This design was run with modified .lib files in place of the original ASAP7 PDK's. Gate delays, capacitances and power were changed (see the excerpt below), so these are not the results of the original ASAP7. The PDK's .lef, .gds and wire RC files are unchanged.

[src/rtl/ctrl_reg_bank.sv]
// Multi-channel control register bank: per-channel CTRL / sticky STATUS / event COUNT
// plus a constant ID register, behind a simple single-cycle write / registered read bus.
module ctrl_reg_bank #(
    parameter int unsigned ADDR_WIDTH = 8,
    parameter int unsigned DATA_WIDTH = 32,
    parameter int unsigned NUM_CH     = 4,
    parameter int unsigned CTRL_WIDTH = 16,
    parameter int unsigned EVT_WIDTH  = 4,
    parameter logic [DATA_WIDTH-1:0] ID_VALUE = 32'h0000_A55A
) (
    input  logic                           clock,
    input  logic                           reset,
    input  logic [ADDR_WIDTH-1:0]          address,
    input  logic                           write_enable,
    input  logic [DATA_WIDTH-1:0]          write_data,
    input  logic                           read_enable,
    output logic [DATA_WIDTH-1:0]          read_data,
    output logic                           read_valid,
    output logic                           access_error,
    output logic [NUM_CH-1:0]              pipe_enable,
    output logic [NUM_CH*CTRL_WIDTH-1:0]   ctrl_out,
    input  logic [NUM_CH*EVT_WIDTH-1:0]    event_in,
    output logic                           irq
);

    localparam int unsigned CH_BITS  = (NUM_CH > 1) ? $clog2(NUM_CH) : 1;
    localparam int unsigned ST_WIDTH = EVT_WIDTH + 1;
    localparam logic [CTRL_WIDTH-1:0] CLEAR_BIT = CTRL_WIDTH'(2);

    typedef enum logic [1:0] {
        REG_CTRL   = 2'd0,
        REG_STATUS = 2'd1,
        REG_COUNT  = 2'd2,
        REG_RSVD   = 2'd3
    } reg_sel_t;

    logic [CTRL_WIDTH-1:0] ctrl        [NUM_CH];
    logic [ST_WIDTH-1:0]   status      [NUM_CH];
    logic [DATA_WIDTH-1:0] count       [NUM_CH];
    logic [ST_WIDTH-1:0]   status_next [NUM_CH];

    logic                  in_range;
    logic                  is_id;
    reg_sel_t              reg_sel;
    logic [CH_BITS-1:0]    ch_sel;
    logic [DATA_WIDTH-1:0] rd_value;
    logic                  rd_illegal;
    logic                  wr_illegal;
    logic [NUM_CH-1:0]     wr_ctrl;
    logic [NUM_CH-1:0]     wr_status;
    logic [NUM_CH-1:0]     cnt_clear;
    logic [NUM_CH-1:0]     cnt_wrap;
    logic [NUM_CH-1:0]     irq_terms;

    always_comb begin
        in_range = address < ADDR_WIDTH'(4 * NUM_CH);
        is_id    = address == ADDR_WIDTH'(4 * NUM_CH);
        reg_sel  = reg_sel_t'(address[1:0]);
        ch_sel   = address[2 +: CH_BITS];
    end

    // Read mux samples current state, so a same-cycle write is not visible to the read.
    always_comb begin
        rd_value   = '0;
        rd_illegal = 1'b1;
        if (in_range) begin
            case (reg_sel)
                REG_CTRL: begin
                    rd_value   = DATA_WIDTH'(ctrl[ch_sel]);
                    rd_illegal = 1'b0;
                end
                REG_STATUS: begin
                    rd_value   = DATA_WIDTH'(status[ch_sel]);
                    rd_illegal = 1'b0;
                end
                REG_COUNT: begin
                    rd_value   = count[ch_sel];
                    rd_illegal = 1'b0;
                end
                default: begin
                    rd_value   = '0;
                    rd_illegal = 1'b1;
                end
            endcase
        end else if (is_id) begin
            rd_value   = ID_VALUE;
            rd_illegal = 1'b0;
        end
        wr_illegal = !(in_range && (reg_sel == REG_CTRL || reg_sel == REG_STATUS));
    end

    always_comb begin
        wr_ctrl     = '0;
        wr_status   = '0;
        cnt_clear   = '0;
        cnt_wrap    = '0;
        irq_terms   = '0;
        pipe_enable = '0;
        ctrl_out    = '0;
        status_next = '{default: '0};
        for (int unsigned ch = 0; ch < NUM_CH; ch++) begin
            wr_ctrl[ch]   = write_enable && in_range && ch_sel == CH_BITS'(ch) && reg_sel == REG_CTRL;
            wr_status[ch] = write_enable && in_range && ch_sel == CH_BITS'(ch) && reg_sel == REG_STATUS;
            cnt_clear[ch] = wr_ctrl[ch] && write_data[1];
            cnt_wrap[ch]  = !cnt_clear[ch] && ctrl[ch][0] && (count[ch] == '1);
            // Set terms are OR'd after the W1C mask so a coincident set wins.
            status_next[ch] = (status[ch] & ~(wr_status[ch] ? write_data[ST_WIDTH-1:0] : '0))
                            | {cnt_wrap[ch], event_in[ch*EVT_WIDTH +: EVT_WIDTH]};
            irq_terms[ch]   = ctrl[ch][2] && (|status[ch]);
            pipe_enable[ch] = ctrl[ch][0];
            ctrl_out[ch*CTRL_WIDTH +: CTRL_WIDTH] = ctrl[ch];
        end
    end

    always_ff @(posedge clock or negedge reset) begin
        if (!reset) begin
            for (int unsigned ch = 0; ch < NUM_CH; ch++) begin
                ctrl[ch]   <= '0;
                status[ch] <= '0;
                count[ch]  <= '0;
            end
        end else begin
            for (int unsigned ch = 0; ch < NUM_CH; ch++) begin
                if (wr_ctrl[ch]) begin
                    ctrl[ch] <= write_data[CTRL_WIDTH-1:0] & ~CLEAR_BIT;
                end
                if (cnt_clear[ch]) begin
                    count[ch] <= '0;
                end else if (ctrl[ch][0]) begin
                    count[ch] <= count[ch] + DATA_WIDTH'(1);
                end
                status[ch] <= status_next[ch];
            end
        end
    end

    always_ff @(posedge clock or negedge reset) begin
        if (!reset) begin
            read_data    <= '0;
            read_valid   <= 1'b0;
            access_error <= 1'b0;
            irq          <= 1'b0;
        end else begin
            read_valid   <= read_enable;
            if (read_enable) begin
                read_data <= rd_value;
            end
            access_error <= (write_enable && wr_illegal) || (read_enable && rd_illegal);
            irq          <= |irq_terms;
        end
    end

endmodule

[config.mk]
export PLATFORM = asap7
export DESIGN_NAME = ctrl_reg_bank
export DESIGN_NICKNAME = d
export VERILOG_FILES = /design/src/rtl/ctrl_reg_bank.sv
export SDC_FILE = /design/constraint.sdc
export NUM_CORES = 1
export LEC_CHECK = 0
export ABC_CLOCK_PERIOD_IN_PS = 262
export BC_NLDM_LIB_FILES = /design/modified/asap7sc7p5t_AO_RVT_FF_nldm_211120.lib /design/modified/asap7sc7p5t_INVBUF_RVT_FF_nldm_220122.lib /design/modified/asap7sc7p5t_OA_RVT_FF_nldm_211120.lib /design/modified/asap7sc7p5t_SIMPLE_RVT_FF_nldm_211120.lib /design/modified/asap7sc7p5t_SEQ_RVT_FF_nldm_220123.lib
export BUFFER_PORTS_ARGS = -buffer_cell BUFx2_ASAP7_75t_R
export CORE_ASPECT_RATIO = 0.7
export CORE_MARGIN = 3
export CORE_UTILIZATION = 55
export CORNER = BC
export CTS_CLUSTER_SIZE = 12
export DETAILED_ROUTE_END_ITERATION = 8
export GPL_TIMING_DRIVEN = 0
export PLACE_DENSITY = 0.88
export SLEW_MARGIN = 30
export SYNTH_ARGS = -nofsm -noshare
export SYNTH_HDL_FRONTEND = slang
export SYNTH_SLANG_ARGS = --single-unit
[constraint.sdc]
# times in ps, capacitances in fF
create_clock -name clock -period 262 [get_ports clock]
set_input_delay 52.4 -clock clock [delete_from_list [all_inputs] [get_ports clock]]
set_output_delay 52.4 -clock clock [all_outputs]
set_load 1 [all_outputs]
[asap7_excerpts/config.mk]
# Some lines of asap7/config.mk
# A value set with ?= is a default, which the design's own settings replace.
export DONT_USE_CELLS          = *x1p*_ASAP7* *xp*_ASAP7*
export DONT_USE_CELLS          += SDF* ICG*
export IO_PLACER_H             ?= M4
export IO_PLACER_V             ?= M5
export MIN_ROUTING_LAYER       ?= M2
export MIN_CLK_ROUTING_LAYER   ?= M4
export MAX_ROUTING_LAYER       ?= M7
[asap7_excerpts/tech.lef]
# Some lines of asap7/lef/asap7_tech_1x_201209.lef
LAYER M1
  TYPE ROUTING ;
  DIRECTION VERTICAL ;
  PITCH 0.036 ;
  WIDTH 0.018 ;
END M1
LAYER M2
  TYPE ROUTING ;
  DIRECTION HORIZONTAL ;
  WIDTH 0.018 ;
  PITCH 0.045 0.036 ;
END M2
LAYER M3
  TYPE ROUTING ;
  DIRECTION VERTICAL ;
  PITCH 0.036 ;
  WIDTH 0.018 ;
END M3
LAYER M4
  TYPE ROUTING ;
  DIRECTION HORIZONTAL ;
  PITCH 0.048 ;
  WIDTH 0.024 ;
END M4
LAYER M5
  TYPE ROUTING ;
  DIRECTION VERTICAL ;
  PITCH 0.048 ;
  WIDTH 0.024 ;
END M5
LAYER M6
  TYPE ROUTING ;
  DIRECTION HORIZONTAL ;
  PITCH 0.064 ;
  WIDTH 0.032 ;
END M6
LAYER M7
  TYPE ROUTING ;
  DIRECTION VERTICAL ;
  PITCH 0.064 ;
  WIDTH 0.032 ;
  TYPE ROUTING ;
  DIRECTION VERTICAL ;
END M7
# Some lines of asap7/lef/asap7sc7p5t_28_R_1x_220121a.lef
SITE asap7sc7p5t
  CLASS CORE ;
  SIZE 0.054 BY 0.270 ;
END asap7sc7p5t
[asap7_excerpts/setRC.tcl]
# Some lines of asap7/setRC.tcl
# kohm/um and fF/um, for estimates until the routed wires are extracted.
set_layer_rc -layer M2 -resistance 4.62311E-02 -capacitance 1.84542E-01
set_layer_rc -layer M3 -resistance 3.63251E-02 -capacitance 1.53955E-01
set_layer_rc -layer M4 -resistance 2.03083E-02 -capacitance 1.89434E-01
set_layer_rc -layer M5 -resistance 1.93005E-02 -capacitance 1.71593E-01
set_layer_rc -layer M6 -resistance 1.18619E-02 -capacitance 1.76146E-01
set_layer_rc -layer M7 -resistance 1.25311E-02 -capacitance 1.47030E-01
set_wire_rc -signal -resistance 3.23151E-02 -capacitance 1.73323E-01
set_wire_rc -clock -resistance 5.13971E-02 -capacitance 1.44549E-01
[asap7_excerpts/modified/cells.lib]
/* Modified .lib (not the original ASAP7 values) */
/* Excerpt of the modified library that the flow read. It holds, for a selection of cell families,
   the type with the most total area after synthesis of the first run. Some cells of the worst setup
   path after synthesis of the first run are included. Delay tables are given for some arcs of that
   path, cut to the rows and columns near its slews and loads. Where several tables fit an arc's
   edges, the slowest sets its delay; tables that set no delay on this path are left out. The other
   tables are samples, cut to their first index points. All files have the units and conditions of
   the first. Everything else is left out. */
/* /design/modified/asap7sc7p5t_AO_RVT_FF_nldm_211120.lib (modified) */
library (asap7sc7p5t_AO_RVT_FF_nldm_211120) {
  delay_model : table_lookup;
  capacitive_load_unit (1,ff);
  leakage_power_unit : "1pW";
  time_unit : "1ps";
  voltage_unit : "1V";
  nom_voltage : 0.77;
  lu_table_template (delay_template_7x7_x1) {
    variable_1 : input_net_transition;
    variable_2 : total_output_net_capacitance;
  }
  cell (AO21x1_ASAP7_75t_R) {
    area : 0.08748;
    leakage_power () {
      value : 171.412;
    }
    pin (Y) {
      direction : output;
      function : "(A1 * A2) + (B)";
      max_capacitance : 46.08;
      timing () {
        related_pin : "A1";
        timing_sense : positive_unate;
        timing_type : combinational;
        cell_rise (delay_template_7x7_x1) {
          index_1 ("5, 10, 20");
          index_2 ("0.72, 1.44");
          values ( \
            "11.198, 13.2638", \
            "11.9953, 14.0645", \
            "13.3155, 15.4225" \
          );
        }
      }
    }
    pin (A1) {
      direction : input;
      capacitance : 0.675809;
    }
    pin (A2) {
      direction : input;
      capacitance : 0.691249;
    }
    pin (B) {
      direction : input;
      capacitance : 0.691565;
    }
  }
}
/* /design/modified/asap7sc7p5t_INVBUF_RVT_FF_nldm_220122.lib (modified) */
library (asap7sc7p5t_INVBUF_RVT_FF_nldm_211120) {
  lu_table_template (delay_template_7x7_x1) {
    variable_1 : input_net_transition;
    variable_2 : total_output_net_capacitance;
  }
  cell (BUFx2_ASAP7_75t_R) {
    area : 0.0729;
    leakage_power () {
      value : 115.682;
    }
    pin (Y) {
      direction : output;
      function : "A";
      max_capacitance : 92.16;
    }
    pin (A) {
      direction : input;
      capacitance : 0.69245;
    }
  }
  cell (BUFx3_ASAP7_75t_R) {
    area : 0.08748;
    pin (Y) {
      direction : output;
      function : "A";
      max_capacitance : 92.16;
      timing () {
        related_pin : "A";
        timing_sense : positive_unate;
        timing_type : combinational;
        cell_fall (delay_template_7x7_x1) {
          index_1 ("5, 10, 20, 40");
          index_2 ("1.44, 2.88, 5.76, 11.52, 23.04");
          values ( \
            "6.93992, 7.85785, 9.4062, 12.1409, 17.3143", \
            "7.85984, 8.77846, 10.3229, 13.0587, 18.2399", \
            "9.61789, 10.5343, 12.0817, 14.8248, 20.0019", \
            "12.2304, 13.2203, 14.8363, 17.6333, 22.835" \
          );
        }
      }
    }
    pin (A) {
      direction : input;
      capacitance : 0.832216;
    }
  }
  cell (INVx1_ASAP7_75t_R) {
    area : 0.04374;
    leakage_power () {
      value : 72.0818;
    }
    pin (Y) {
      direction : output;
      function : "!A";
      max_capacitance : 46.08;
      timing () {
        related_pin : "A";
        timing_sense : negative_unate;
        timing_type : combinational;
        cell_rise (delay_template_7x7_x1) {
          index_1 ("5, 10, 20");
          index_2 ("0.72, 1.44, 2.88");
          values ( \
            "4.27289, 5.8976, 9.07904", \
            "5.48885, 7.2811, 10.4482", \
            "7.20966, 9.59032, 13.3417" \
          );
        }
      }
    }
    pin (A) {
      direction : input;
      capacitance : 0.587996;
    }
  }
}
/* /design/modified/asap7sc7p5t_OA_RVT_FF_nldm_211120.lib (modified) */
library (asap7sc7p5t_OA_RVT_FF_nldm_211120) {
  lu_table_template (delay_template_7x7_x1) {
    variable_1 : input_net_transition;
    variable_2 : total_output_net_capacitance;
  }
  power_lut_template (power_template_7x7_x1) {
    variable_1 : input_transition_time;
    variable_2 : total_output_net_capacitance;
  }
  cell (OA211x2_ASAP7_75t_R) {
    area : 0.11664;
    leakage_power () {
      value : 157.114;
    }
    pin (Y) {
      direction : output;
      function : "(A1 * B * C) + (A2 * B * C)";
      max_capacitance : 92.16;
      timing () {
        related_pin : "B";
        timing_sense : positive_unate;
        timing_type : combinational;
        when : "(A1 * A2 * C)";
        cell_fall (delay_template_7x7_x1) {
          index_1 ("5, 10, 20");
          index_2 ("1.44, 2.88, 5.76");
          values ( \
            "23.0138, 25.6048, 29.7206", \
            "24.439, 27.0271, 31.1523", \
            "27.254, 29.8457, 33.9726" \
          );
        }
      }
      internal_power () {
        related_pin : "C";
        when : "(!A1 * A2 * B)";
        rise_power (power_template_7x7_x1) {
          index_1 ("5, 10, 20");
          index_2 ("1.44, 2.88, 5.76");
          values ( \
            "0.275733, 0.282941, 0.294036", \
            "0.273176, 0.28014, 0.29133", \
            "0.270002, 0.275886, 0.279317" \
          );
        }
      }
    }
    pin (A1) {
      direction : input;
      capacitance : 0.503284;
    }
    pin (A2) {
      direction : input;
      capacitance : 0.53049;
    }
    pin (B) {
      direction : input;
      capacitance : 0.406426;
    }
    pin (C) {
      direction : input;
      capacitance : 0.415953;
    }
  }
}
/* /design/modified/asap7sc7p5t_SIMPLE_RVT_FF_nldm_211120.lib (modified) */
library (asap7sc7p5t_SIMPLE_RVT_FF_nldm_250407) {
  lu_table_template (delay_template_7x7) {
    variable_1 : input_net_transition;
    variable_2 : total_output_net_capacitance;
  }
  power_lut_template (power_template_7x7) {
    variable_1 : input_transition_time;
    variable_2 : total_output_net_capacitance;
  }
  cell (AND3x1_ASAP7_75t_R) {
    area : 0.08748;
    cell_leakage_power : 125.096;
    leakage_power () {
      value : 125.096;
    }
    pin (Y) {
      direction : output;
      function : "(A * B * C)";
      max_capacitance : 46.08;
      timing () {
        related_pin : "A";
        timing_sense : positive_unate;
        timing_type : combinational;
        cell_rise (delay_template_7x7) {
          index_1 ("5, 10, 20");
          index_2 ("0.72, 1.44");
          values ( \
            "11.8655, 13.7939", \
            "12.8114, 14.7291", \
            "14.6865, 16.6143" \
          );
        }
      }
    }
    pin (A) {
      direction : input;
      capacitance : 0.574923;
    }
    pin (B) {
      direction : input;
      capacitance : 0.538953;
    }
    pin (C) {
      direction : input;
      capacitance : 0.567967;
    }
  }
  cell (NAND2x1_ASAP7_75t_R) {
    area : 0.08748;
    cell_leakage_power : 79.5949;
    leakage_power () {
      value : 79.5949;
    }
    pin (Y) {
      direction : output;
      function : "(!A) + (!B)";
      max_capacitance : 46.08;
      timing () {
        related_pin : "A";
        timing_sense : negative_unate;
        timing_type : combinational;
        cell_rise (delay_template_7x7) {
          index_1 ("5, 10, 20");
          index_2 ("0.72, 1.44, 2.88");
          values ( \
            "4.80806, 6.04946, 8.46257", \
            "5.82427, 7.07308, 9.50262", \
            "7.62247, 9.10836, 11.6337" \
          );
        }
      }
      internal_power () {
        related_pin : "B";
        rise_power (power_template_7x7) {
          index_1 ("5, 10, 20");
          index_2 ("0.72, 1.44");
          values ( \
            "0.31856, 0.348289", \
            "0.290546, 0.316339", \
            "0.280642, 0.296072" \
          );
        }
      }
    }
    pin (A) {
      direction : input;
      capacitance : 1.19767;
    }
    pin (B) {
      direction : input;
      capacitance : 1.19941;
    }
  }
  cell (NOR2x1_ASAP7_75t_R) {
    area : 0.08748;
    cell_leakage_power : 52.2951;
    leakage_power () {
      value : 52.2951;
    }
    pin (Y) {
      direction : output;
      function : "(!A * !B)";
      max_capacitance : 46.08;
      timing () {
        related_pin : "A";
        timing_sense : negative_unate;
        timing_type : combinational;
        cell_rise (delay_template_7x7) {
          index_1 ("5, 10");
          index_2 ("0.72, 1.44, 2.88");
          values ( \
            "4.53052, 5.7919, 8.25898", \
            "5.3443, 6.64594, 9.12536" \
          );
        }
      }
    }
    pin (A) {
      direction : input;
      capacitance : 0.958707;
    }
    pin (B) {
      direction : input;
      capacitance : 0.971687;
    }
  }
  cell (OR2x2_ASAP7_75t_R) {
    area : 0.08748;
    cell_leakage_power : 164.47;
    leakage_power () {
      value : 164.47;
    }
    pin (Y) {
      direction : output;
      function : "(A) + (B)";
      max_capacitance : 92.16;
    }
    pin (A) {
      direction : input;
      capacitance : 0.493742;
    }
    pin (B) {
      direction : input;
      capacitance : 0.491956;
    }
  }
  cell (OR3x1_ASAP7_75t_R) {
    area : 0.08748;
    pin (Y) {
      direction : output;
      function : "(A) + (B) + (C)";
      max_capacitance : 46.08;
      timing () {
        related_pin : "B";
        timing_sense : positive_unate;
        timing_type : combinational;
        cell_fall (delay_template_7x7) {
          index_1 ("20, 40");
          index_2 ("0.72, 1.44");
          values ( \
            "19.5531, 21.7765", \
            "22.6091, 24.9058" \
          );
        }
      }
    }
    pin (A) {
      direction : input;
      capacitance : 0.562178;
    }
    pin (B) {
      direction : input;
      capacitance : 0.527341;
    }
    pin (C) {
      direction : input;
      capacitance : 0.55579;
    }
  }
  cell (OR4x1_ASAP7_75t_R) {
    area : 0.10206;
    pin (Y) {
      direction : output;
      function : "(A) + (B) + (C) + (D)";
      max_capacitance : 46.08;
      timing () {
        related_pin : "C";
        timing_sense : positive_unate;
        timing_type : combinational;
        cell_fall (delay_template_7x7) {
          index_1 ("5, 10");
          index_2 ("0.72, 1.44, 2.88");
          values ( \
            "21.7596, 24.2673, 28.3601", \
            "22.5368, 25.0329, 29.1304" \
          );
        }
      }
    }
    pin (A) {
      direction : input;
      capacitance : 0.56496;
    }
    pin (B) {
      direction : input;
      capacitance : 0.527735;
    }
    pin (C) {
      direction : input;
      capacitance : 0.526607;
    }
    pin (D) {
      direction : input;
      capacitance : 0.542181;
    }
  }
  cell (TIEHIx1_ASAP7_75t_R) {
    area : 0.04374;
    cell_leakage_power : 1.37511;
    leakage_power () {
      value : 1.37511;
    }
    pin (H) {
      direction : output;
      function : "1";
    }
  }
  cell (XOR2x2_ASAP7_75t_R) {
    area : 0.16038;
    cell_leakage_power : 175.069;
    leakage_power () {
      value : 175.069;
    }
    pin (Y) {
      direction : output;
      function : "(A * !B) + (!A * B)";
      max_capacitance : 92.16;
      timing () {
        related_pin : "A";
        timing_sense : non_unate;
        timing_type : combinational;
        cell_rise (delay_template_7x7) {
          index_1 ("5, 10");
          index_2 ("1.44, 2.88, 5.76");
          values ( \
            "13.6131, 15.1367, 17.7302", \
            "14.4778, 16.0038, 18.5968" \
          );
        }
      }
    }
    pin (A) {
      direction : input;
      capacitance : 1.0257;
    }
    pin (B) {
      direction : input;
      capacitance : 1.11419;
    }
  }
}
/* /design/modified/asap7sc7p5t_SEQ_RVT_FF_nldm_220123.lib (modified) */
library (asap7sc7p5t_SEQ_RVT_FF_nldm_220123) {
  lu_table_template (delay_template_7x7) {
    variable_1 : input_net_transition;
    variable_2 : total_output_net_capacitance;
  }
  power_lut_template (passive_power_template_7x1) {
    variable_1 : input_transition_time;
  }
  cell (DFFASRHQNx1_ASAP7_75t_R) {
    area : 0.37908;
    leakage_power () {
      value : 204.018;
    }
    pin (QN) {
      direction : output;
      function : "IQN";
      max_capacitance : 46.08;
      timing () {
        related_pin : "CLK";
        timing_sense : non_unate;
        timing_type : rising_edge;
        cell_fall (delay_template_7x7) {
          index_1 ("5, 10, 20");
          index_2 ("2.88, 5.76");
          values ( \
            "42.5485, 51.3148", \
            "43.948, 52.7117", \
            "46.5002, 55.2643" \
          );
        }
      }
    }
    pin (CLK) {
      direction : input;
      capacitance : 0.603782;
      internal_power () {
        when : "(!D * !RESETN * !SETN * !QN)";
        rise_power (passive_power_template_7x1) {
          index_1 ("5, 10");
          values ( \
            "0.284325, 0.280211" \
          );
        }
      }
    }
    pin (D) {
      direction : input;
      capacitance : 0.748115;
    }
    pin (RESETN) {
      direction : input;
      capacitance : 0.963491;
    }
    pin (SETN) {
      direction : input;
      capacitance : 1.39735;
    }
    ff (IQN,IQNN) {
      clear : "!SETN";
      clocked_on : "CLK";
      next_state : "!D";
      preset : "!RESETN";
    }
  }
}
(results with the modified .lib)
# == After elaboration in Yosys (flattened, before gate mapping) ==
# Index checks and enable logic that the tools add are counted.
# op_classes
n_addsub,4
n_lt_le_gt_ge,2
eq_ne,10
mux,27
bitwise_logic,13
reduce_logical,51
# ops
operator,n
32-bit two-way mux,11
32-bit by 1-bit adder with 32-bit output (second input constant),4
32-bit == test (second input constant),4
32-bit one-hot mux with 3 select lines,1
32-bit binary-select mux with 2-bit select,1
16-bit two-way mux,3
16-bit binary-select mux with 2-bit select,1
1-bit logical AND,32
5-bit two-way mux,6
5-bit bitwise AND,4
5-bit NOT,4
5-bit OR,4
5-bit OR reduction,4
5-bit binary-select mux with 2-bit select,1
8-bit by 5-bit == test with 1-bit output (second input constant),1
8-bit by 5-bit less-than comparator with 1-bit output (second input constant),1
2-bit nonzero test,4
2-bit == test (second input constant),3
1-bit zero test,5
2-bit by 1-bit == test with 1-bit output (second input constant),2
2-bit zero test,2
4-bit OR reduction,1
3-bit greater-or-equal comparator (second input constant),1
1-bit two-way mux,3
other kinds (3),4
# totals
reg_bits,243
output_inout_bits,103

# == Depth between registers and ports, before layout ==
# Gate-level depths: netlist of the first run.
# logic_depth
ltp_word,9
depth_mapped,8

# == Worst setup path after synthesis of the first run ==
# No wires, ideal clock.
# synth_path
kind,reg-to-reg
from,"reg ctrl, in the netlist ctrl_out[0]"
to,reg count[125] (netlist name)
setup_ps,5.3
arrival_time_ps,199.5
required_time_ps,256.7
slack_ps,57.2
stages_incl_launch_ff,8
path_buffers,2
period_less_slack_ps,204.8
cell_sequence,DFFASRHQNx1 OR5x1 BUFx3 OR5x1 OR3x1 BUFx3 OR4x1 OA211x2
# synth_via
elab_chain_cells,1
# synth_rtl
item,line,text
from (decl),37,logic [CTRL_WIDTH-1:0] ctrl [NUM_CH];
"from (signal, indexed assignment)",125,ctrl[ch] <= write_data[CTRL_WIDTH-1:0] & ~CLEAR_BIT;
2-bit nonzero test (no source line),n/a,
"to (signal, indexed assignment)",130,count[ch] <= count[ch] + DATA_WIDTH'(1);
to (decl),39,logic [DATA_WIDTH-1:0] count [NUM_CH];
# No other way between the ends.
# A chain may end at the register's enable or synchronous reset.

# == Worst setup path after layout of the first run ==
# Ends and elaborated chain as after synthesis.

# == Cells and area after synthesis of the first run, for the excerpt's cell types ==
# synth_cell_usage
cell,n,total_area_um2
DFFASRHQNx1,243,92.116
NAND2x1,179,15.659
OA211x2,79,9.215
AO21x1,79,6.911
INVx1,155,6.780
AND3x1,77,6.736
BUFx2,90,6.561
OR2x2,68,5.949
OR3x1,67,5.861
OR4x1,54,5.511
XOR2x2,18,2.887
NOR2x1,26,2.274
BUFx3,2,0.175
TIEHIx1,1,0.044
types not in the excerpt (15),263,29.918
all cells,1401,196.597

# == Slew, load and delay along the worst setup path after synthesis of the first run ==
# No wires, ideal clock.
# synth_path_start
kind,reg-to-reg
launch_clock_arrival_ps,0.0
# synth_path_arcs
cell,pins,edge_in_out,input_transition_ps,load_fF,cell_delay_ps,out_arrival_ps
DFFASRHQNx1,CLK->QN,rise->fall,0.0,3.89,44.2,44.2
OR5x1,E->Y,fall->fall,28.8,0.83,30.7,75.0
BUFx3,A->Y,fall->fall,10.5,4.11,9.5,84.5
OR5x1,E->Y,fall->fall,5.8,3.28,35.8,120.3
OR3x1,B->Y,fall->fall,21.4,0.83,20.1,140.4
BUFx3,A->Y,fall->fall,8.4,5.90,10.1,150.5
OR4x1,C->Y,fall->fall,7.4,1.59,25.1,175.6
OA211x2,B->Y,fall->fall,12.6,0.74,23.9,199.5
# synth_path_end
arrival_time_ps,199.5
required_time_ps,256.7
slack_ps,57.2

(results with the modified .lib)
==> flow_summary.json, run 1 <==
{
  "grt.total_usage_pct": 10.2,
  "wl_m2_mm": 1.57,
  "route.m4.wl_mm": 1.22,
  "ys_warn_count": 1,
  "portBuffers": 139,
  "cts-root-buf": "BUFx8",
  "power.density_nw_per_um2": 14100,
  "route.m3.wl_mm": 2.55,
  "clk_pin_slew_ps": 9,
  "vdd_drop_max_v": 0.00576,
  "synthFlopType": "DFFASRHQNx1",
  "p_clk_share_pct": 39.7,
  "firstDrtPassIters": 4,
  "diodes": 0,
  "path_class": "register to register",
  "syn_inst": 1401,
  "p_sw_share_pct": 36.0,
  "nets": 1874,
  "async_flop_share_pct": 100,
  "drc": 0,
  "numCtsBuffers": 24,
  "vias": 15864,
  "hpwl_mm": 4.34,
  "cap_violations": 0,
  "grt_overflow_total": 0,
  "initialDrtViolationCount": 559,
  "die_h_um": 21.8,
  "p_leak_uw": 0.180,
  "yosys.cell_count.top_type": "DFFASRHQNx1",
  "max_freq_mhz": 4480,
  "slew_headroom_pct": 30.4,
  "period_minus_slack_ps": 223,
  "initial_core_util_pct": 56.6,
  "layout-drive-gt1-share_pct": 30.3,
  "crit_required_ps": 298,
  "hold_viol": 0,
  "yosysUniqueCellTypes": 29,
  "hold_ws_ps": 2.27,
  "power.total_uw": 3240,
  "worst_slew_pin_slew_ps": 223,
  "synth_area_per_cell_sq_um": 0.140,
  "yosysSeqAreaShare_pct": 46.9,
  "period_share_pct": 85.3,
  "fillers": 1646,
  "yosys-top-cells-area": "DFFASRHQNx1 (47%), NAND2x1 (8.0%), OA211x2 (4.7%), OAI21x1 (4.1%), OA21x2 (3.8%)",
  "power.switching_uw": 1170,
  "crit_start": "ctrl_out[0]$_DFFE_PN0P_",
  "wl_mm": 5.56,
  "fp.dieW_um": 28.6,
  "postCtsSetupBuffers": 0,
  "synth.top_cell.area_share_pct": 46.9,
  "synth_area_sq_um": 197,
  "postCtsHoldBufs": 0,
  "grt_pass1_wl_mm": 8.12,
  "critPathMaxFanout": 8,
  "cp-start-kind": "register",
  "grt_pass1_vias": 13594,
  "cts_tree": "done",
  "r2r-start": "ctrl_out[0]$_DFFE_PN0P_",
  "grt_max_degree": 87,
  "clock_latency_ps": 47,
  "cts_resized": 0,
  "place_ws_ps": 46.7,
  "vias_per_cell": 8.23,
  "rsz0062_at_grt": "no",
  "gp_congestion": 0.627,
  "multi_input_area_sq_um": 90.9,
  "combPwrFrac_pct": 23.7,
  "io_pins": 163,
  "wire_per_inst_um": 2.89,
  "hp-class": "primary input to asynchronous set/reset pin",
  "critical_path_arrival_ps": 260,
  "setup_violations": 0,
  "top_layer": "M6",
  "cts_buffer_depth": 3,
  "internal-power_uw": 2080,
  "regArea_sq_um": 92.1,
  "coreArea_sq_um": 347,
  "end_kind": "register",
  "antenna_left": 0,
  "drv_slew": 0,
  "synthTopCellsByCount": "DFFASRHQNx1 (243), NAND2x1 (179), INVx1 (155)",
  "skew_ps": 11.6,
  "outcome": "completed",
  "pwr-share-seq_pct": 36.6,
  "fp.dieArea_sq_um": 624,
  "fin_ws_ps": 38.6,
  "ys_ff_latch": 243,
  "htree_levels": 1,
  "rows": 57,
  "numClockSinks": 243,
  "yosysTopAreaCell": "DFFASRHQNx1",
  "area_delta_synth_final_pct": 16.8
}
[state kept, by name (all words and copies together) (netlist names)]
name          cells
count           128
access_error      1
status           20
read_data        32
ctrl_out         60
irq               1
read_valid        1
[metal layers]
metal,global-route usage (%),vias up
M1,-,5358
M2,23.0,8436
M3,19.5,1863
M4,5.37,196
M5,2.23,11
M6,0,0
M7,0,-
[per-stage QoR]
stage / std cells / cell area (sq um) / util (%) / setup TNS (ps)
2_1_floorplan: 1646 / 207 / - / 0
3_3_place_gp: 1899 / 221 / 63.6 / -76.9
3_5_place_dp: 1902 / 222 / 63.8 / 0
4_1_cts: 1928 / 230 / 66.1 / 0
5_1_grt: 1928 / 230 / 66.1 / 0
6_report: 1928 / 230 / 66.1 / 0
[kinds of logic (layout without fill, tap and decap cells)]
| family | Yosys count | count (layout) | synth area share, % |
|---|---|---|---|
| simple gates | 529 | 529 | 24.3 |
| compound gates | 352 | 352 | 19.6 |
| buf+inv | 247 | 415 | 6.87 |
| flops | 243 | 243 | 46.9 |
| xor+xnor | 28 | 28 | 2.28 |
| other cells | 2 | 247 | 0.0445 |
[worst max-delay path, stage by stage (launching register included)]
cell and delay [ps]:
DFFASRHQNx1 50, OR5x1 32, BUFx3 10, OR5x1 39, OR3x1 22, BUFx3 11
OR4x1 26, OA211x2 25
[path summary, 6_finish.rpt]
path	to	slack, ps	depth (start not counted)
max	count[125]$_DFFE_PN0P_	39	7
min	ctrl_out[23]$_DFFE_PN0P_	2	1
max reg2reg	count[125]$_DFFE_PN0P_	39	7
min reg2reg	count[110]$_DFFE_PN0P_	35	2
max in group asynchronous	ctrl_out[11]$_DFFE_PN0P_	122	3
min in group clock	read_valid$_DFF_PN0_	9	1
[cell type report]
cell class,count,share of cell area (%)
plain buffers,92,2.93
clock buffers,25,3.30
clock inverters,1,0.152
inverters,155,2.95
multi-input cells,909,39.6
flip-flops and latches,243,40.1
well taps,114,1.45
tie cells,247,4.70
repair buffers,142,4.85
[power groups by stage]
| stage | Sequential, uW | Combinational, uW | Clock (uW) |
|---|---|---|---|
| 4_1_cts | 1180 | 757 | 1280 |
| 2_1_floorplan | 1160 | 611 | 0 |
| 3_3_place_gp | 1190 | 736 | 0 |
| 3_5_place_dp | 1190 | 754 | 0 |
| 5_1_grt | 1190 | 797 | 1330 |
| 6_report | 1190 | 769 | 1290 |
[cells in the final DEF, fill, tap and decap left out, types with 3 or more instances in the layout]
cell type      n
AND2x2        31
AND3x1        77
AND4x1         5
AND5x1         3
AO21x1        79
AO221x1        7
AO222x2        7
AO32x1        16
AOI211x1       3
AOI21x1       16
BUFx16f       25
BUFx2        228
BUFx8          3
DFFASRHQNx1  243
INVx1        155
NAND2x1      179
NOR2x1        26
OA211x2       79
OA21x2        74
OAI21x1       69
OR2x2         68
OR3x1         67
OR4x1         54
OR5x1         17
TIEHIx1      243
TIELOx1        4
XNOR2x2       10
XOR2x2        18
(Power assumes the default switching activity.)
==> run 2: changes to the inputs <==
Settings changed: CTS_BUF_LIST set to BUFx8_ASAP7_75t_R, SLEW_MARGIN 30 to 0.
(results with the modified .lib)
==> flow_summary.json, run 2 (same netlist as run 1, synthesis figures left out) <==
{
  "setup_violations": 0,
  "nets": 1876,
  "drv_slew": 0,
  "wl_mm": 5.53,
  "portBuffers": 139,
  "fillers": 1674,
  "io_pins": 163,
  "hpwl_mm": 4.34,
  "fp.dieArea_sq_um": 624,
  "layout-drive-gt1-share_pct": 30.4,
  "route.m3.wl_mm": 2.53,
  "fin_area_sq_um": 228,
  "critPathMaxFanout": 8,
  "cap_violations": 0,
  "fp.dieW_um": 28.6,
  "htree_levels": 1,
  "outcome": "completed",
  "route.m4.wl_mm": 1.17,
  "postPlaceCellArea_sq_um": 222,
  "cts-root-buf": "BUFx8",
  "place_inst": 1902,
  "antenna_left": 0,
  "rsz0062_at_grt": "no",
  "hold_viol": 0,
  "postCtsSetupBuffers": 0,
  "grt_max_degree": 80,
  "wl_m2_mm": 1.61,
  "max_freq_mhz": 4480,
  "firstDrtPassIters": 4,
  "die_h_um": 21.8,
  "final_cell_mix": "DFFASRHQNx1 (243), TIEHIx1 (243), BUFx2 (228)",
  "power.density_nw_per_um2": 12800,
  "largest_reg_flops": 128,
  "grt.total_usage_pct": 10.2,
  "p_leak_uw": 0.176,
  "top_register": "count",
  "wire_per_inst_um": 2.84,
  "end_kind": "register",
  "multi_input_area_sq_um": 90.9,
  "critical_path_arrival_ps": 256,
  "initial_core_util_pct": 56.6,
  "slew_headroom_pct": 39.3,
  "coreArea_sq_um": 347,
  "cts_buffer_depth": 3,
  "vias": 15822,
  "hold_ws_ps": 13.2,
  "finalSetupTns_ps": 0,
  "hp-class": "primary input to register",
  "clk_pin_slew_ps": 9,
  "cp-start-kind": "register",
  "period_share_pct": 85.2,
  "skew_ps": 3.54,
  "area_delta_synth_final_pct": 15.7,
  "numCtsBuffers": 26,
  "stdcell_count": 1948,
  "postCtsHoldBufs": 0,
  "grt_pass1_vias": 13538,
  "drc": 0,
  "cts_resized": 0,
  "rows": 57,
  "initialDrtViolationCount": 567,
  "clock_latency_ps": 38,
  "gp_congestion": 0.627,
  "crit_required_ps": 295,
  "worst_slew_pin_slew_ps": 194,
  "vias_per_cell": 8.12,
  "grt_overflow_total": 0,
  "power.total_uw": 2920,
  "regArea_sq_um": 92.1,
  "cts_tree": "done",
  "grt_pass1_wl_mm": 8.08,
  "path_class": "register to register",
  "diodes": 0,
  "period_minus_slack_ps": 223,
  "numClockSinks": 243,
  "vdd_drop_max_v": 0.00470
}
[run 2: final cells by class]
type                            instances  area share, %
Sequential cell                       243           40.5
Multi-Input combinational cell        909           39.9
Timing Repair Buffer                  142           4.88
Tie cell                              247           4.75
Inverter                              155           2.98
Buffer                                 92           2.96
Clock buffer                           27           2.08
Tap cell                              114           1.46
Clock inverter                         19          0.455
[run 2: worst paths after layout]
kind | startpoint | to | slack [ps] | cells after the start
min reg2reg | count[126]$_DFFE_PN0P_ | count[126]$_DFFE_PN0P_ | 40 | 1
min | read_enable | read_valid$_DFF_PN0_ | 13 | 1
max reg2reg | ctrl_out[0]$_DFFE_PN0P_ | count[125]$_DFFE_PN0P_ | 39 | 7
max in group asynchronous | reset | count[107]$_DFFE_PN0P_ | 123 | 3
min in group asynchronous | reset | ctrl_out[23]$_DFFE_PN0P_ | 24 | 1
max | ctrl_out[0]$_DFFE_PN0P_ | count[125]$_DFFE_PN0P_ | 39 | 7
[run 2: critical path: stages (launching register included)]
cell and delay, ps:
DFFASRHQNx1 50, OR5x1 31, BUFx3 10, OR5x1 39
OR3x1 22, BUFx3 10, OR4x1 26, OA211x2 25
[run 2: metrics by stage]
| stage | util (%) | worst slack (ps) |
|---|---|---|
| 2_1_floorplan | - | 57.2 |
| 3_3_place_gp | 63.6 | -3.11 |
| 3_5_place_dp | 63.8 | 46.1 |
| 4_1_cts | 65.5 | 43.9 |
| 5_1_grt | 65.5 | 38.0 |
| 6_report | 65.5 | 38.9 |
[run 2: report_power, final]
| part | switching [uW] | total, uW | leakage (uW) | internal (uW) |
|---|---|---|---|---|
| clock network | 568 | 965 | 0.00666 | 398 |
| registers | 165 | 1180 | 0.0293 | 1020 |
| logic | 373 | 767 | 0.140 | 394 |
[run 2: metal layers]
layer	GRT usage [%]	up-vias	part of all wire, %
M3	19.5	1795	46
M5	2.10	8	3.8
M1	-	5380	-
M6	0	0	0.054
M7	0	-	0
M4	4.94	222	21
M2	23.3	8417	29
==> run 3: changes to the inputs <==
Settings changed: CORE_UTILIZATION 55 to 30, PLACE_DENSITY 0.88 to 0.59.
(results with the modified .lib)
==> flow_summary.json, run 3 (same netlist as run 1, synthesis figures left out) <==
{
  "use_m3_pct": 12.6,
  "antenna_left": 0,
  "worst_hold_path.num_cells": 1,
  "diodes": 0,
  "initial_core_util_pct": 30.5,
  "cap_violations": 0,
  "path_class": "register to register",
  "outcome": "completed",
  "end_kind": "register",
  "clk_pin_slew_ps": 7,
  "fp.dieArea_sq_um": 1000,
  "layout-drive-gt1-share_pct": 30.8,
  "hold_viol": 0,
  "postCtsHoldBufs": 0,
  "period_minus_slack_ps": 224,
  "worst_slew_pin_slew_ps": 287,
  "rrSetupSlack_ps": 38,
  "vias_per_cell": 7.81,
  "wire_per_inst_um": 3.06,
  "top_register": "count",
  "io_pins": 163,
  "numClockSinks": 243,
  "die_h_um": 27.4,
  "cp-start-kind": "register",
  "multi_input_area_sq_um": 90.9,
  "regArea_sq_um": 92.1,
  "vias": 15871,
  "hp-class": "primary input to register",
  "crit_start": "ctrl_out[0]$_DFFE_PN0P_",
  "crit_required_ps": 296,
  "skew_ps": 5.74,
  "critical_path_arrival_ps": 258,
  "critPathMaxFanout": 8,
  "use_m2_pct": 17.7,
  "endpoint": "count[125]$_DFFE_PN0P_",
  "r2r-end": "count[125]$_DFFE_PN0P_",
  "vdd_drop_max_v": 0.00558,
  "largest_reg_flops": 128,
  "hpwl_mm": 4.79,
  "max_freq_mhz": 4460,
  "numCtsBuffers": 28,
  "grt_pass1_wl_mm": 8.81,
  "stdcell_count": 2031,
  "use_m4_pct": 2.78,
  "grt_pass1_vias": 13381,
  "hold_ws_ps": 13.0,
  "rows": 78,
  "grt_max_degree": 93,
  "power.total_uw": 2980,
  "nets": 1877,
  "grt-busiest-layer": "M2",
  "setup_violations": 0,
  "fin_area_sq_um": 230,
  "postPlaceCellArea_sq_um": 224,
  "area_delta_synth_final_pct": 17.2,
  "p_leak_uw": 0.177,
  "final_cell_mix": "DFFASRHQNx1 (243), TIEHIx1 (243), BUFx2 (228)",
  "drc": 0,
  "wl_mm": 6.21,
  "slew_headroom_pct": 10.2,
  "drv_slew": 0,
  "place_inst": 1983,
  "cts_resized": 0,
  "r2r-start": "ctrl_out[0]$_DFFE_PN0P_",
  "cts-root-buf": "BUFx8",
  "grt.total_usage_pct": 7.07,
  "postCtsSetupBuffers": 0,
  "grt_overflow_total": 0,
  "fillers": 3165,
  "initialDrtViolationCount": 473,
  "fp.dieW_um": 36.6,
  "r2r_cells": 7,
  "period_share_pct": 85.6,
  "rsz0062_at_grt": "no",
  "gp_congestion": 0.596,
  "power.density_nw_per_um2": 12900,
  "firstDrtPassIters": 4,
  "portBuffers": 139,
  "coreArea_sq_um": 644,
  "cts_buffer_depth": 3,
  "clock_latency_ps": 41,
  "htree_levels": 1,
  "cts_tree": "done"
}
[run 3: per-stage QoR]
stage	util (%)	TNS [ps]	worst slack (ps)
after detailed placement	34.8	0	44.2
after floorplan	-	0	57.2
after CTS	35.8	0	40.2
after global routing	35.8	0	35.3
final	35.8	0	37.7
after global placement	34.7	-2162	-29.7
[run 3: how the worst min path moves through the flow]
stage	slack [ps]	start	to
after floorplan	37	count[126]$_DFFE_PN0P_	count[126]$_DFFE_PN0P_
after global placement	38	count[126]$_DFFE_PN0P_	count[126]$_DFFE_PN0P_
after detailed placement	39	count[126]$_DFFE_PN0P_	count[126]$_DFFE_PN0P_
after CTS	9	read_enable	read_valid$_DFF_PN0_
after global routing	10	read_enable	read_valid$_DFF_PN0_
final	13	read_enable	read_valid$_DFF_PN0_
[run 3: per-layer routing]
metal,vias to the layer above,routed length (um)
M7,-,0
M6,0,0
M5,2,249
M4,199,845
M3,1323,2670
M2,8965,2450
M1,5382,-
[run 3: final cells by class]
type / count / share of cell area (%)
clock buffer: 29 / 2.20
clock inverter: 19 / 0.614
timing repair buffer: 141 / 4.74
tap: 196 / 2.48
inverter: 155 / 2.94
buffer: 92 / 2.92
sequential: 243 / 40.0
tie: 247 / 4.69
multi-input combinational: 909 / 39.4
[run 3: where the power goes]
group          internal (uW)  switching, uW
sequential              1020            166
clock                    430            599
combinational            393            373
[run 3: critical path, stage by stage (launching register included)]
cell and delay [ps]:
DFFASRHQNx1 50, OR5x1 32, BUFx3 10, OR5x1 39
OR3x1 21, BUFx3 10, OR4x1 26, OA211x2 25
